[config.mk]
export PLATFORM = ihp-sg13g2
export DESIGN_NAME = forward_scoreboard
export DESIGN_NICKNAME = d
export VERILOG_FILES = /design/src/rtl/forward_scoreboard_pkg.sv /design/src/rtl/rvga_scoreboard.sv /design/src/rtl/forward_scoreboard.sv
export SDC_FILE = /design/constraint.sdc
export NUM_CORES = 1
export LEC_CHECK = 0
export ABC_AREA = 1
export BUFFER_PORTS_ARGS = -buffer_cell sg13g2_buf_2
export CORE_MARGIN = 24
export CORE_UTILIZATION = 25
export CTS_CLUSTER_SIZE = 8
export DETAILED_ROUTE_END_ITERATION = 7
export PLACE_DENSITY = 0.47
export SETUP_SLACK_MARGIN = 0.3
export SLEW_MARGIN = 40
export SYNTH_ARGS = -nofsm -noshare
export SYNTH_HDL_FRONTEND = slang
export SYNTH_SLANG_ARGS = --single-unit
[constraint.sdc]
create_clock -name clk_i -period 5.7 [get_ports clk_i]
set_input_delay 0.855 -clock clk_i [delete_from_list [all_inputs] [get_ports clk_i]]
set_output_delay 0.855 -clock clk_i [all_outputs]
set_load 0.005 [all_outputs]
[src/rtl/forward_scoreboard_pkg.sv]
// rtl/forward_scoreboard_pkg.sv - shared register type and bypass-select constants
package rvga_types;

    typedef logic [4:0] rvga_reg;

    // Bypass select base values; stage k maps to FWD_STAGE_BASE + k.
    localparam int FWD_RF         = 0;
    localparam int FWD_STAGE_BASE = 1;

    function automatic int fwd_sel_w(input int num_stages);
        return $clog2(num_stages + 2);
    endfunction

endpackage

[src/rtl/rvga_scoreboard.sv]
// rtl/rvga_scoreboard.sv - pending bit per register for long-latency destinations
module rvga_scoreboard #(
    parameter int NUM_REGS = 32,
    parameter int REG_W    = 5
) (
    input  logic                clk_i,
    input  logic                reset_i,
    input  logic                set_v_i,
    input  logic [REG_W-1:0]    set_rd_i,
    input  logic                clr_v_i,
    input  logic [REG_W-1:0]    clr_rd_i,
    output logic [NUM_REGS-1:0] pending_o
);

    // A set and clear of the same register in one cycle leaves it pending:
    // the new issue outlives the old completion.
    always_ff @(posedge clk_i or posedge reset_i) begin
        if (reset_i) begin
            pending_o <= '0;
        end else begin
            for (int i = 1; i < NUM_REGS; i++) begin
                if (set_v_i && set_rd_i == REG_W'(i))
                    pending_o[i] <= 1'b1;
                else if (clr_v_i && clr_rd_i == REG_W'(i))
                    pending_o[i] <= 1'b0;
            end
            pending_o[0] <= 1'b0;
        end
    end

endmodule

[src/rtl/forward_scoreboard.sv]
// rtl/forward_scoreboard.sv - execute operand bypass select, stall generation and stall counter
module forward_scoreboard
    import rvga_types::*;
#(
    parameter int NUM_SRC    = 2,
    parameter int NUM_STAGES = 2,
    parameter int NUM_REGS   = 32,
    parameter int REG_W      = 5,
    parameter int CNT_W      = 32,
    parameter int SEL_W      = fwd_sel_w(NUM_STAGES)
) (
    input  logic                        clk_i,
    input  logic                        reset_i,
    input  logic [NUM_STAGES-1:0]       stage_rd_w_v_i,
    input  logic [NUM_STAGES*REG_W-1:0] stage_rd_i,
    input  logic [NUM_STAGES-1:0]       stage_rd_ready_i,
    input  logic [NUM_SRC*REG_W-1:0]    execute_rs_i,
    input  logic [NUM_SRC-1:0]          execute_rs_v_i,
    input  logic [REG_W-1:0]            execute_rd_i,
    input  logic                        execute_rd_w_v_i,
    input  logic                        lat_issue_v_i,
    input  logic                        lat_complete_v_i,
    input  logic [REG_W-1:0]            lat_complete_rd_i,
    input  logic                        cnt_clear_i,
    output logic [NUM_SRC*SEL_W-1:0]    fwd_sel_o,
    output logic                        stall_o,
    output logic [NUM_REGS-1:0]         pending_o,
    output logic [CNT_W-1:0]            stall_count_o
);

    logic [NUM_SRC-1:0] src_stall;
    logic               waw_stall;
    logic               sb_set_v;

    for (genvar j = 0; j < NUM_SRC; j++) begin : g_src
        logic [REG_W-1:0] rs;
        logic             rs_act;
        logic [SEL_W-1:0] sel;
        logic             stage_hit;
        logic             bus_hit;
        logic             hit_ready;

        assign rs     = execute_rs_i[j*REG_W +: REG_W];
        assign rs_act = execute_rs_v_i[j] && (rs != '0);

        // Walk oldest to youngest so the youngest matching stage wins.
        always_comb begin
            sel       = SEL_W'(FWD_RF);
            stage_hit = 1'b0;
            bus_hit   = 1'b0;
            hit_ready = 1'b1;
            for (int k = NUM_STAGES - 1; k >= 0; k--) begin
                if (stage_rd_w_v_i[k] && stage_rd_i[k*REG_W +: REG_W] == rs) begin
                    sel       = SEL_W'(FWD_STAGE_BASE + k);
                    stage_hit = 1'b1;
                    hit_ready = stage_rd_ready_i[k];
                end
            end
            if (!stage_hit && lat_complete_v_i && lat_complete_rd_i == rs) begin
                sel     = SEL_W'(NUM_STAGES + 1);
                bus_hit = 1'b1;
            end
            if (!rs_act) begin
                sel       = SEL_W'(FWD_RF);
                stage_hit = 1'b0;
                bus_hit   = 1'b0;
            end
        end

        assign fwd_sel_o[j*SEL_W +: SEL_W] = sel;
        assign src_stall[j] = rs_act &&
                              ((stage_hit && !hit_ready) ||
                               (!stage_hit && !bus_hit && pending_o[rs]));
    end

    assign waw_stall = execute_rd_w_v_i && (execute_rd_i != '0) && pending_o[execute_rd_i] &&
                       !(lat_complete_v_i && lat_complete_rd_i == execute_rd_i);

    assign stall_o  = (|src_stall) || waw_stall;
    assign sb_set_v = lat_issue_v_i && execute_rd_w_v_i && !stall_o && (execute_rd_i != '0);

    rvga_scoreboard #(
        .NUM_REGS (NUM_REGS),
        .REG_W    (REG_W)
    ) u_scoreboard (
        .clk_i     (clk_i),
        .reset_i   (reset_i),
        .set_v_i   (sb_set_v),
        .set_rd_i  (execute_rd_i),
        .clr_v_i   (lat_complete_v_i),
        .clr_rd_i  (lat_complete_rd_i),
        .pending_o (pending_o)
    );

    always_ff @(posedge clk_i or posedge reset_i) begin
        if (reset_i)
            stall_count_o <= '0;
        else if (cnt_clear_i)
            stall_count_o <= '0;
        else if (stall_o && stall_count_o != '1)
            stall_count_o <= stall_count_o + 1'b1;
    end

endmodule

[ihp-sg13g2_excerpts/config.mk]
# From ihp-sg13g2/config.mk (excerpt)
# The design's config.mk overrides what is set with ?=.
export DONT_USE_CELLS += \
sg13g2_lgcp_1 \
sg13g2_sighold \
sg13g2_slgcp_1 \
sg13g2_dfrbp_2
export IO_PLACER_V ?= Metal2
export IO_PLACER_H ?= Metal3
export MIN_ROUTING_LAYER    ?= Metal2
export MAX_ROUTING_LAYER    ?= Metal5
[ihp-sg13g2_excerpts/tech.lef]
# From ihp-sg13g2/lef/sg13g2_tech.lef (excerpt)
LAYER Metal2
  TYPE ROUTING ;
  DIRECTION VERTICAL ;
  PITCH 0.48 ;
  WIDTH 0.20 ;
END Metal2
LAYER Metal3
  TYPE ROUTING ;
  DIRECTION HORIZONTAL ;
  PITCH 0.42 ;
  WIDTH 0.20 ;
END Metal3
LAYER Metal4
  TYPE ROUTING ;
  DIRECTION VERTICAL ;
  PITCH 0.48 ;
  WIDTH 0.20 ;
END Metal4
LAYER Metal5
  TYPE ROUTING ;
  DIRECTION HORIZONTAL ;
  PITCH 0.42 ;
  WIDTH 0.20 ;
END Metal5
# From ihp-sg13g2/lef/sg13g2_stdcell.lef (excerpt)
SITE CoreSite
  CLASS CORE ;
  SIZE 0.48 BY 3.78 ;
END CoreSite
[ihp-sg13g2_excerpts/setRC.tcl]
# From ihp-sg13g2/setRC.tcl (excerpt)
# kohm/um and pF/um, for estimates until the routed wires are extracted.
set_layer_rc -layer Metal2 -resistance 2.53519E-03 -capacitance 1.69121E-04
set_layer_rc -layer Metal3 -resistance 1.54329E-03 -capacitance 1.82832E-04
set_layer_rc -layer Metal4 -resistance 6.31424E-04 -capacitance 1.66454E-04
set_layer_rc -layer Metal5 -resistance 6.84051E-04 -capacitance 8.57431E-05
set_wire_rc -signal -resistance 2.07259E-03 -capacitance 1.73072E-04
set_wire_rc -clock -resistance 2.48603E-03 -capacitance 1.44812E-04
[ihp-sg13g2_excerpts/cells.lib]
/* Parts of the Liberty data used for synthesis and timing (excerpt, values as in the source). It
   holds, for a selection of cell families, the type with the most total area after synthesis (run
   1). It also covers part of the worst setup path after synthesis (run 1). Delay tables are given
   for some arcs of that path. Further tables are examples, with their first few index points only.
   Everything else is left out. */
/* ihp-sg13g2/lib/sg13g2_stdcell_typ_1p20V_25C.lib */
library (sg13g2_stdcell_typ_1p20V_25C) {
  delay_model : table_lookup;
  capacitive_load_unit (1,pf);
  leakage_power_unit : "1pW";
  time_unit : "1ns";
  voltage_unit : "1V";
  input_threshold_pct_fall : 50;
  input_threshold_pct_rise : 50;
  nom_temperature : 25;
  nom_voltage : 1.2;
  output_threshold_pct_fall : 50;
  output_threshold_pct_rise : 50;
  slew_lower_threshold_pct_fall : 20;
  slew_lower_threshold_pct_rise : 20;
  slew_upper_threshold_pct_fall : 80;
  slew_upper_threshold_pct_rise : 80;
  operating_conditions (sg13g2_stdcell_typ_1p20V_25C) {
    process : 1;
    temperature : 25;
    voltage : 1.2;
  }
  lu_table_template (TIMING_DELAY_7x7ds1) {
    variable_1 : input_net_transition;
    variable_2 : total_output_net_capacitance;
  }
  power_lut_template (passive_POWER_7x1ds1) {
    variable_1 : input_transition_time;
  }
  cell (sg13g2_buf_1) {
    area : 7.2576;
    pin (X) {
      direction : "output";
      function : "A";
      max_capacitance : 0.3;
      timing () {
        related_pin : "A";
        timing_sense : positive_unate;
        timing_type : combinational;
        cell_fall (TIMING_DELAY_7x7ds1) {
          index_1 ("0.0186, 0.0966, 0.174, 0.3294, 0.6408, 1.263, 2.5074");
          index_2 ("0.001, 0.0234, 0.039, 0.0648, 0.108, 0.18, 0.3");
          values ( \
            "0.0526983, 0.107891, 0.142774, 0.200168, 0.296146, 0.455843, 0.722237", \
            "0.0854813, 0.142136, 0.177085, 0.234525, 0.330515, 0.491617, 0.756459", \
            "0.105421, 0.163464, 0.198522, 0.256115, 0.352066, 0.511884, 0.778005", \
            "0.132725, 0.194589, 0.229552, 0.287209, 0.383192, 0.54323, 0.809102", \
            "0.16867, 0.237272, 0.27227, 0.32979, 0.425438, 0.585066, 0.851331", \
            "0.212305, 0.292907, 0.329177, 0.387075, 0.482603, 0.641712, 0.908017", \
            "0.262584, 0.362418, 0.402889, 0.463657, 0.559591, 0.719389, 0.985341" \
          );
        }
      }
    }
    pin (A) {
      direction : "input";
      capacitance : 0.00226339;
    }
  }
  cell (sg13g2_dfrbpq_1) {
    area : 48.9888;
    cell_leakage_power : 510.516;
    pin (Q) {
      direction : "output";
      function : "IQ";
      max_capacitance : 0.3;
    }
    pin (CLK) {
      direction : "input";
      capacitance : 0.00276968;
      internal_power () {
        rise_power (passive_POWER_7x1ds1) {
          index_1 ("0.0186, 0.0966, 0.174");
          values ( \
            "0.0110468, 0.0106605, 0.0106869" \
          );
        }
      }
    }
    pin (D) {
      direction : "input";
      capacitance : 0.00141962;
    }
    pin (RESET_B) {
      direction : "input";
      capacitance : 0.00508666;
    }
    ff (IQ,IQN) {
      clear : "RESET_B'";
      clocked_on : "CLK";
      next_state : "D";
    }
  }
  cell (sg13g2_inv_1) {
    area : 5.4432;
    cell_leakage_power : 63.0032;
    pin (Y) {
      direction : "output";
      function : "!(A)";
      max_capacitance : 0.3;
      timing () {
        related_pin : "A";
        timing_sense : negative_unate;
        timing_type : combinational;
        cell_fall (TIMING_DELAY_7x7ds1) {
          index_1 ("0.0186, 0.0966, 0.174, 0.3294, 0.6408, 1.263, 2.5074");
          index_2 ("0.001, 0.0234, 0.039, 0.0648, 0.108, 0.18, 0.3");
          values ( \
            "0.0198838, 0.0721482, 0.106608, 0.163526, 0.258838, 0.417664, 0.68239", \
            "0.0396842, 0.11785, 0.155482, 0.21366, 0.309006, 0.467732, 0.732414", \
            "0.0504068, 0.151895, 0.196172, 0.259858, 0.357974, 0.517016, 0.781368", \
            "0.0639681, 0.20284, 0.259958, 0.33725, 0.447722, 0.613551, 0.87889", \
            "0.0825663, 0.278092, 0.355484, 0.457674, 0.59548, 0.788178, 1.07181", \
            "0.10692, 0.382434, 0.493138, 0.633677, 0.820791, 1.06594, 1.40599", \
            "0.138582, 0.518518, 0.678865, 0.883179, 1.1421, 1.4823, 1.92415" \
          );
        }
      }
    }
    pin (A) {
      direction : "input";
      capacitance : 0.00286745;
    }
  }
  cell (sg13g2_nand3_1) {
    area : 9.072;
    cell_leakage_power : 87.1848;
    pin (Y) {
      direction : "output";
      function : "!(A*B*C)";
      max_capacitance : 0.3;
      timing () {
        related_pin : "A";
        timing_sense : negative_unate;
        timing_type : combinational;
        cell_fall (TIMING_DELAY_7x7ds1) {
          index_1 ("0.0186, 0.0966, 0.174, 0.3294, 0.6408, 1.263, 2.5074");
          index_2 ("0.001, 0.0234, 0.039, 0.0648, 0.108, 0.18, 0.3");
          values ( \
            "0.0439296, 0.180243, 0.273306, 0.426913, 0.684112, 1.11264, 1.82685", \
            "0.0694206, 0.217081, 0.310674, 0.464647, 0.722055, 1.15111, 1.86538", \
            "0.0856332, 0.252329, 0.347774, 0.502035, 0.759518, 1.18809, 1.90242", \
            "0.108146, 0.311207, 0.416124, 0.575859, 0.834069, 1.2623, 1.97746", \
            "0.140848, 0.401689, 0.527262, 0.708536, 0.98259, 1.41476, 2.12781", \
            "0.187646, 0.531913, 0.692326, 0.915855, 1.23504, 1.70455, 2.43509", \
            "0.254861, 0.712685, 0.926169, 1.21319, 1.61689, 2.17871, 2.99382" \
          );
        }
      }
    }
    pin (A) {
      direction : "input";
      capacitance : 0.00287977;
    }
    pin (B) {
      direction : "input";
      capacitance : 0.00300949;
    }
    pin (C) {
      direction : "input";
      capacitance : 0.00297917;
    }
  }
  cell (sg13g2_nor3_1) {
    area : 9.072;
    cell_leakage_power : 95.0841;
    pin (Y) {
      direction : "output";
      function : "!(A+B+C)";
      max_capacitance : 0.3;
    }
    pin (A) {
      direction : "input";
      capacitance : 0.00301098;
    }
    pin (B) {
      direction : "input";
      capacitance : 0.00302226;
    }
    pin (C) {
      direction : "input";
      capacitance : 0.00289876;
    }
  }
  cell (sg13g2_o21ai_1) {
    area : 9.072;
    cell_leakage_power : 126.64;
    pin (Y) {
      direction : "output";
      function : "!((A1+A2)*B1)";
      max_capacitance : 0.3;
    }
    pin (A1) {
      direction : "input";
      capacitance : 0.00337155;
    }
    pin (A2) {
      direction : "input";
      capacitance : 0.0033406;
    }
    pin (B1) {
      direction : "input";
      capacitance : 0.00320963;
    }
  }
}
The excerpt's cells in the synthesized netlist (run 1)
cells by type
  cell type         number  area (sq um)
  dfrbpq_1          63      3086.3
  nand3_1           86      780.2
  o21ai_1           68      616.9
  nor3_1            62      562.5
  inv_1             97      528.0
  buf_1             39      283.0
  other types (19)  304     2771.5
  total             719     8628.4

Slew, load and delay along the worst setup path after synthesis (run 1)
No wires, ideal clock.

launch
  kind = input port to output port
  input arrival = 0.8550 ns

arcs
  cell type  arc     transitions  slew at the input (ns)  load (pF)  arc delay (ns)
  buf_1      A->X    rise->rise   0.0000                  0.0304     0.1267
  inv_1      A->Y    rise->fall   0.1317                  0.0259     0.1398
  a21oi_1    A1->Y   fall->rise   0.1046                  0.0029     0.0861
  nand3_1    A->Y    rise->fall   0.0518                  0.0028     0.0663
  nor3_1     C->Y    fall->rise   0.0541                  0.0091     0.1395
  inv_1      A->Y    rise->fall   0.1544                  0.0059     0.0684
  nand2_1    B->Y    fall->rise   0.0485                  0.0059     0.0518
  inv_1      A->Y    rise->fall   0.0506                  0.0029     0.0334
  nand4_1    C->Y    fall->rise   0.0219                  0.0030     0.0405
  a21oi_1    A1->Y   rise->fall   0.0547                  0.0022     0.0584
  nand3b_1   A_N->Y  fall->fall   0.0403                  0.0105     0.1436
  buf_1      A->X    fall->fall   0.1140                  0.0313     0.1646

at the end point
  arrival time = 1.9741 ns
  required time = 4.8450 ns
  setup slack = 2.8709 ns

==> results of run 1 <==
==> layout make-up <==
type	instances	area, µm²	area share
clock buffers	17	749	0.0720
clock inverters	1	5.44	0.000523
tie cells	1	7.26	0.000698
inverters	97	528	0.0507
repair buffers	162	1370	0.132
flip-flops and latches	63	3090	0.297
multi-input cells	513	4650	0.447
==> logic make-up after synthesis <==
kind of cell	Yosys count	synth area share
other cells	1	0.000841
flops	63	0.358
buf+inv	142	0.102
xor+xnor	22	0.0370
simple gates	342	0.338
compound gates	149	0.164
==> how the worst max path moves through the flow <==
stage | startpoint | end | slack (ps) | cells past startpoint
finish | execute_rs_i[7] | stall_o | 2270 | 12
global route | stall_count_o[0] | stall_count_o[5] | 1990 | 16
CTS | execute_rs_i[7] | stall_o | 2230 | 12
detailed placement | execute_rs_i[7] | stall_o | 2240 | 12
global placement | execute_rs_i[7] | stall_o | 2240 | 12
floorplan | execute_rs_i[6] | stall_o | 2870 | 12
==> power by group <==
group          switching, mW  internal (mW)
Sequential            0.0531          0.668
Combinational          0.139         0.0887
Clock                  0.168          0.420
Total                  0.360           1.18
==> worst reg2reg max path, stage delays in order (launching register included) <==
cell	delay (ps)
dfrbpq_1	250
nand3_1	170
nor3_2	160
nand4_1	210
nor3_2	170
nand4_1	250
nor3_2	220
nand4_1	250
nor3_2	190
nand4_1	290
nor3_2	160
nand4_1	200
nand2_2	100
buf_1	200
buf_1	190
nand3_1	90
nand2_1	50
==> cells in the mapped netlist, types with 8 or more instances <==
cell type    n
nor2_1      48
nor3_1      62
xnor2_1     14
nand4_1     18
inv_1       97
a22oi_1     23
nand2_1    102
nand3_1     86
xor2_1       8
a21oi_1     52
o21ai_1     68
buf_1       39
dfrbpq_1    63
==> layer usage <==
layer	up-vias	GRT usage	routed length [µm]
Metal4	0	0.000559	1040
Metal1	2744	-	-
Metal3	120	0.104	11800
Metal5	-	0	0
Metal2	2423	0.153	13000
==> flip-flops by register name, indices dropped and copies added, names as in the netlist <==
signal and count:
u_scoreboard.pending_o 31, stall_count_o 32
==> metrics by stage <==
stage	std cells	instance area (µm²)	power, mW	setup slack, ps
after floorplan	719	8630	0.825	2870
after global placement	836	9650	0.962	2240
after detailed placement	836	9650	0.958	2240
after CTS	854	10400	1.55	2230
after global routing	854	10400	1.60	1990
final	854	10400	1.54	2270
==> metrics.txt, run 1 <==
GPL Wtd Cong just over 0.5; Worst Reg-to-Reg Cells 16; Post-Syn Nets 761; Critical Path Slowest Stage Cell nand3b_1; crit path time final ~3400 ps; via count 5287; die width 234 µm; H-tree Lvls 4; HPWL after DPL 20.6 mm; Power Dens Cells between 100 and 150 mW/mm²; RSZ-0062 raised after global routing false; final setup fails 0; Boundary Pins ~110; CP startpoint kind input pin; WHS Path Cells 2; worst min path class flip-flop to flip-flop; CTS buffer count 17; Tightest Pin Transition 438 ps; hold slack 296 ps; status complete, but fails checks; port bufs 109; DIE HEIGHT 234 µm; largest net degree at the start of global routing 17; register bit total from synthesis 63; Clock Latency Late Sink 300 ps; Mapped Area ~0.0086 mm²; Layout area overhead 20.6%; initial antenna violation count 0; Routed Antenna Nets 0; total track usage 0.0632; max-fanout violation count 1; Main synth FF type dfrbpq_1; Final Hold Vio Count 0; RR Endpoint stall_count_o[5]; Initial DRC Count 201; max-slew violation count 0; layout cell share with drive strength beyond 1 0.156; core area 0.0337 mm²; Initial DRT Pass Iterations 6; Final #Nets about 900; Vias/cell between 6 and 7; CTS tree built; Leak 1490 nW; Crit Path Max Fanout 8; total grt overflow 0; Max Freq roughly 290 MHz; Final period util 0.602; die area 0.0547 mm²; count of cell types in the netlist 25; Critical Path End Type output pin; Fill cells 2369; max_slew headroom 0.825; R2R Path Start stall_count_o[0]; most common cell after layout, fill and taps aside buf_2; Tapcell Cnt 0; Routed WL 25.8 mm; CP max stage delay 400 ps; Peak VDD IR 0.00378 V; root buffer cell buf_8; ordered cell list for the critical path buf_2 -> buf_1 -> buf_1 -> inv_1 -> o21ai_1 -> nand3_1 -> nand3_1 -> nand4_1 -> nand4_1 -> a21oi_1 -> nand3b_1 -> buf_2; failing checks fanout limit; clk sinks 63; number of global-route vias before repair 5391; Initial Utilization 0.256; required time of the critical path between 4000 and 5000 ps; Worst Skew 11.2 ps; post-layout util 0.309; syn_area_per_cell 12.0 µm²; Site Rows 48; most frequent cells in the layout buf_2 (109), nand2_1 (102), inv_1 (98), nand3_1 (86), o21ai_1 (68); hold_buf cts 0; hold endpoint stall_count_o[31]; first-pass GRT wire length 38.9 mm; critical setup path kind input pin to output pin; HP Start stall_count_o[31]; Synth Instances 719; post-synth top area cell dfrbpq_1; Synth area leaders dfrbpq_1 (36%), nand3_1 (9.0%), nand2_1 (8.6%); WP data arrival between 2000 and 3000 ps; setup repair bufs after CTS 0; R2R setup slack 2440 ps; crit-path leading delay family simple AND/OR/NAND/NOR gates; post-cts sizing count 0; sequential share of the synthesized area 0.358; clk buf depth 2; Max-Cap Viols 0; Syn. warnings 1; worst path bufs/invs 5; wire per inst 30.2 µm; Clock transition at path regs roughly 30 ps; ANT cells 0; top-area cell type share of the netlist area 0.358; setup_tns 0 ps; Residual DRC 0
Power figures use the tool's default switching activity.
==> inputs of run 2 (changes only) <==
--- a/config.mk
+++ b/config.mk
@@ -11,7 +11,7 @@
 export CORE_UTILIZATION = 25
 export CTS_CLUSTER_SIZE = 8
 export DETAILED_ROUTE_END_ITERATION = 7
-export PLACE_DENSITY = 0.47
+export PLACE_DENSITY = 0.48
 export SETUP_SLACK_MARGIN = 0.3
 export SLEW_MARGIN = 40
 export SYNTH_ARGS = -nofsm -noshare
==> constraint.sdc (replaced) <==
create_clock -name clk_i -period 2.75 [get_ports clk_i]
set_input_delay 0.4125 -clock clk_i [delete_from_list [all_inputs] [get_ports clk_i]]
set_output_delay 0.4125 -clock clk_i [all_outputs]
set_load 0.005 [all_outputs]
==> metrics.txt, run 2 (synthesis gave the netlist of run 1 again) <==
status complete, but fails checks; failing checks fanout limit; wire per inst 29.8 µm (-1.2%); port bufs 109 (unchanged); H-tree Lvls 4 (unchanged); first-pass GRT wire length 39.2 mm (+0.79%); power after layout 3.23 mW (+110%); RSZ-0062 raised after global routing true; hold slack 321 ps (+25.1 ps); Routed Antenna Nets 0 (unchanged); crit-path leading delay family simple AND/OR/NAND/NOR gates; top flop regs stall_count_o x32, u_scoreboard.pending_o x31; required time of the critical path 2930 ps (-1920 ps); number of global-route vias before repair 5503 (+2.1%); Initial DRT Pass Iterations 4 (-2); critical setup path kind flip-flop to flip-flop; fin area 0.0109 mm² (+4.7%); Clock transition at path regs 30 ps (about the same); Biggest register stall_count_o; final worst setup slack 400 ps (-1870 ps); via count 5361 (+1.4%); Worst Skew 13.1 ps (+1.89 ps); Sw Share 0.236 (+0.00162); die width 234 µm (unchanged); Switch Pwr 0.763 mW (+110%); sequential power share 0.461 (-0.008); crit path time final approximately 2400 ps; WP data arrival 2530 ps (-40 ps); Leak 1460 nW (-1.6%); Boundary Pins 111 (unchanged); Tapcell Cnt 0 (unchanged); Routed WL 26.4 mm (+2.5%); Power Dens Cells 297 mW/mm² (+100%); Initial DRC Count 292 (+45%); HPWL after DPL 20.8 mm (+1.2%); Max-Cap Viols 0 (unchanged); total grt overflow 0 (unchanged); die area 0.0547 mm² (unchanged); worst path bufs/invs 1 (-4); clk buf depth 2 (unchanged); clock network power share 0.378 (-0.005); Critical Path End Type flip-flop; Initial Utilization 0.256 (unchanged); combinational power share 0.161 (+0.013); root buffer cell buf_8; initial antenna violation count 0 (unchanged); max reg flops 32 (unchanged); Vias/cell 6.05 (-2.3%); max_slew headroom 0.869 (+0.0434); WL Metal2 13.7 mm (+6.0%); Tightest Pin Transition 330 ps (-109 ps); CP startpoint kind flip-flop; max-fanout violation count 1 (unchanged); Crit Path Max Fanout 7 (-1); CTS tree built; Residual DRC 0 (unchanged); ANT cells 0 (unchanged); Clock Latency Late Sink 300 ps (about the same); max-slew violation count 0 (unchanged); Metal3 wire length 12.1 mm (+2.7%); core area 0.0337 mm² (unchanged); clk sinks 63 (unchanged); worst min path class flip-flop to flip-flop; layout cell share with drive strength beyond 1 0.211 (+0.0553); DIE HEIGHT 234 µm (unchanged); Final period util 0.855; ordered cell list for the critical path nand3_1 -> nor3_2 -> nand4_1 -> nor3_2 -> nand4_1 -> nor3_2 -> nand4_1 -> nor3_2 -> nand4_1 -> nor3_2 -> nand4_1 -> nand2_2 -> nand2_2 -> buf_8 -> nand2_1 -> nand2_1; most common cell after layout, fill and taps aside buf_2; largest net degree at the start of global routing 17 (unchanged); fin cells 886 (+3.7%); Placed Cells 846 (+1.2%); Final #Nets 929 (+3.6%); Max Freq between 400 and 500 MHz; internal power 2.47 mW (+110%); post-layout util 0.323 (+0.0146); final setup fails 0 (unchanged); hold_buf cts 0 (unchanged); Final Hold Vio Count 0 (unchanged); Placement Setup Slack 60.1 ps (-2180 ps); total track usage 0.0639 (+0.000775); wire length on Metal4 563 µm (-46%); most frequent cells in the layout buf_2 (115), inv_1 (96), nand3_1 (86), buf_1 (72), nand2_1 (71); Layout area overhead 26.3%; Peak VDD IR 0.00757 V (+100%); Critical Path Slowest Stage Cell dfrbpq_2; setup_tns 0 ps (unchanged); placed inst area 0.00973 mm² (+0.85%); Site Rows 48 (unchanged); GPL Wtd Cong 0.517 (+1.8%); CTS buffer count 17 (unchanged); CP max stage delay 200 ps (-200 ps)
==> run 2: changes by cell type in the layout (fill, tap and decap cells not counted), moves of 3 or more <==
| cell | change |
|---|---|
| nor2_1 | -3 |
| nor3_2 | +3 |
| buf_8 | +5 |
| nor2_2 | +3 |
| buf_2 | +6 |
| buf_1 | +19 |
| nand2_1 | -31 |
| nor3_1 | -3 |
| nand2_2 | +31 |
==> run 2: power by group through the flow <==
stage | Combinational, mW | Sequential (mW) | Clock, mW
3_5_place_dp | 0.487 | 1.50 | 0
3_3_place_gp | 0.491 | 1.50 | 0
6_report | 0.520 | 1.49 | 1.22
4_1_cts | 0.494 | 1.49 | 1.24
2_1_floorplan | 0.249 | 1.46 | 0
5_1_grt | 0.579 | 1.51 | 1.28
==> run 2: per-layer routing <==
layer   track usage  share of wire  up-vias
Metal5            0         0.0011        -
Metal4     0.000559          0.021        3
Metal3        0.107           0.46      102
Metal2        0.153           0.52     2449
Metal1            -              -     2807
==> run 2: repair_timing <==
action	in CTS	in global routing
setup endpoints to repair	32	33
setup buffers	10	12
pin swaps	5	8
resized for setup	4	52
==> run 2: area by class of cell <==
class / count / area (µm²)
inverters: 97 / 532
repair buffers: 194 / 1710
tie cells: 1 / 7.26
clock buffers: 17 / 749
fillers: 2332 / 22800
clock inverters: 1 / 5.44
multi-input cells: 513 / 4800
flip-flops and latches: 63 / 3090
==> run 2: worst paths after layout <==
| kind | startpoint | to | slack, ps | cells past startpoint |
|---|---|---|---|---|
| max in group asynchronous | reset_i | stall_count_o[20] | 1700 | 5 |
| hold reg to reg | stall_count_o[18] | stall_count_o[18] | 320 | 2 |
| setup / recovery | stall_count_o[1] | stall_count_o[30] | 400 | 16 |
| min in group asynchronous | reset_i | u_scoreboard.pending_o[23] | 430 | 2 |
| hold / removal | stall_count_o[18] | stall_count_o[18] | 320 | 2 |
| setup reg to reg | stall_count_o[1] | stall_count_o[30] | 400 | 16 |
==> run 2: worst register-to-register path, delay by kind of cell, from the launching register on <==
| kind | cells | stage delay, ps |
|---|---|---|
| buffers and inverters | 1 | 130 |
| flip-flops | 1 | 200 |
| AND/OR/NAND/NOR | 15 | 1890 |
==> inputs of run 3 (changes only) <==
--- a/config.mk
+++ b/config.mk
@@ -11,7 +11,7 @@
 export CORE_UTILIZATION = 25
 export CTS_CLUSTER_SIZE = 8
 export DETAILED_ROUTE_END_ITERATION = 7
-export PLACE_DENSITY = 0.48
+export PLACE_DENSITY = 0.47
 export SETUP_SLACK_MARGIN = 0.3
 export SLEW_MARGIN = 40
 export SYNTH_ARGS = -nofsm -noshare
==> constraint.sdc (replaced) <==
create_clock -name clk_i -period 2.4 [get_ports clk_i]
set_input_delay 0.36 -clock clk_i [delete_from_list [all_inputs] [get_ports clk_i]]
set_output_delay 0.36 -clock clk_i [all_outputs]
set_load 0.005 [all_outputs]
==> metrics.txt, run 3 (synthesis gave the netlist of run 1 again) <==
Initial DRT Pass Iterations 4 (unchanged); Residual DRC 0 (unchanged); clk buf depth 2 (unchanged); Biggest register stall_count_o; Tightest Pin Transition 327 ps (-2.56 ps); Layout area overhead 33.3%; via count 5656 (+5.5%); failing checks fanout limit, setup timing; Initial DRC Count 218 (-25%); RR Endpoint stall_count_o[4]; HPWL after DPL 21.1 mm (+1.2%); Worst Reg-to-Reg Cells 33 (+17); Routed WL 27.4 mm (+3.5%); max-fanout violation count 1 (unchanged); RSZ-0062 raised after global routing true; max reg flops 32 (unchanged); die area 0.0547 mm² (unchanged); number of global-route vias before repair 5809 (+5.6%); R2R Path Start stall_count_o[1]; crit-path leading delay family buffers and inverters; Final period util 1.06 (+0.208); H-tree Lvls 4 (unchanged); Leak 1430 nW (-2.6%); die width 234 µm (unchanged); Most common cell on crit path buf_1; final setup fails 10 (+10); critical setup path kind flip-flop to flip-flop; top flop regs stall_count_o x32, u_scoreboard.pending_o x31; CP Capture Point stall_count_o[4]; root buffer cell buf_8; Peak VDD IR 0.0150 V (+99%); worst min path class flip-flop to flip-flop; Boundary Pins 111 (unchanged); WP data arrival 2730 ps (+200 ps); GPL Wtd Cong 0.512 (-0.81%); Clock Latency Late Sink 290 ps (about the same); wire per inst 29.0 µm (-2.7%); WL Metal2 14.4 mm (+5.1%); Routed Antenna Nets 0 (unchanged); Max Freq 392 MHz (-7.8%); placed inst area 0.00987 mm² (+1.4%); CP max stage delay 180 ps (-20 ps); max_slew headroom 0.870 (+0.00102); worst path bufs/invs 27 (+26); setup_tns -452 ps (-452 ps); Critical Path Slowest Stage Cell dfrbpq_1; CTS buffer count 17 (unchanged); Worst Setup SP stall_count_o[1]; core area 0.0337 mm² (unchanged); status complete, but fails checks; clk sinks 63 (unchanged); post-layout util 0.341 (+0.0180); Tapcell Cnt 0 (unchanged); CP startpoint kind flip-flop; largest net degree at the start of global routing 17 (unchanged); Critical Path End Type flip-flop; hold slack 300 ps (-21.6 ps); CTS tree built; first-pass GRT wire length 41.0 mm (+4.6%); hold_buf cts 0 (unchanged); Worst Skew 9.23 ps (-3.87 ps); Initial Utilization 0.256 (unchanged); Final Hold Vio Count 0 (unchanged); layout cell share with drive strength beyond 1 0.231 (+0.0201); R2R setup slack -150 ps (-550 ps); port bufs 109 (unchanged); final worst setup slack -150 ps (-550 ps); most frequent cells in the layout buf_2 (133), nand2_1 (98), buf_1 (98), inv_1 (86), nand3_1 (86); Power Dens Cells 324 mW/mm² (+9.1%); Fill cells 2347 (+0.64%); most common cell after layout, fill and taps aside buf_2; crit path time final 2550 ps (+200 ps); fin area 0.0115 mm² (+5.6%); Metal3 wire length 12.2 mm (+1.2%); Crit Path Max Fanout 2 (-5); initial antenna violation count 0 (unchanged); Clock transition at path regs 30 ps (about the same); ANT cells 0 (unchanged); required time of the critical path 2580 ps (-350 ps); total track usage 0.0663 (+0.00232); Site Rows 48 (unchanged); max-slew violation count 0 (unchanged); Max-Cap Viols 0 (unchanged); Final #Nets 986 (+6.1%); wire length on Metal4 694 µm (+23%); CP Depth 33 (+17); total grt overflow 0 (unchanged); DIE HEIGHT 234 µm (unchanged); Vias/cell 6.00 (-0.87%)
## run 3: per-stage QoR
| stage | total power, mW | cells | worst slack (ps) |
|---|---|---|---|
| CTS | 3.72 | 939 | 88.5 |
| detailed placement | 2.30 | 856 | -131 |
| global placement | 2.31 | 856 | 27.9 |
| global route | 3.88 | 943 | -318 |
| floorplan | 1.96 | 719 | -64.4 |
| finish | 3.72 | 943 | -150 |
## run 3: power by group
| group | total (mW) | internal (mW) | switching (mW) |
|---|---|---|---|
| Combinational | 0.624 | 0.265 | 0.359 |
| Sequential | 1.71 | 1.59 | 0.119 |
| Clock | 1.39 | 0.996 | 0.391 |
## run 3: worst min-delay path by stage
stage | from | to | slack, ps | cells after the start
CTS | cnt_clear_i | stall_count_o[19] | 280 | 4
finish | stall_count_o[31] | stall_count_o[31] | 300 | 2
detailed placement | stall_count_o[31] | stall_count_o[31] | 310 | 2
global route | cnt_clear_i | stall_count_o[19] | 300 | 4
floorplan | stall_count_o[31] | stall_count_o[31] | 280 | 2
global placement | stall_count_o[31] | stall_count_o[31] | 310 | 2
## run 3: worst reg2reg max path, delay by kind of cell, from the launching register on
kind,cells,stage delay [ps]
DFF,1,180
buffers and inverters,27,1780
and+or+nand+nor,6,440
## run 3: per-layer routing
| metal | share of wire | vias to the layer above | global-route usage |
|---|---|---|---|
| Metal5 | 0 | - | 0 |
| Metal4 | 0.025 | 0 | 0 |
| Metal1 | - | 2922 | - |
| Metal3 | 0.45 | 118 | 0.108 |
| Metal2 | 0.53 | 2616 | 0.163 |
## run 3: final cells by class
cell class / count / area [µm²] / share of cell area
Inverter: 97 / 550 / 0.0478
Multi-Input combinational cell: 513 / 4790 / 0.416
Tie cell: 1 / 7.26 / 0.000631
Clock inverter: 1 / 5.44 / 0.000473
Sequential cell: 63 / 3100 / 0.269
Clock buffer: 17 / 749 / 0.0651
Timing Repair Buffer: 251 / 2310 / 0.201
## run 3: what timing repair did
action,CTS,global route
pin swaps,20,14
setup buffers,65,4
resized for setup,23,62
setup endpoints to repair,33,40
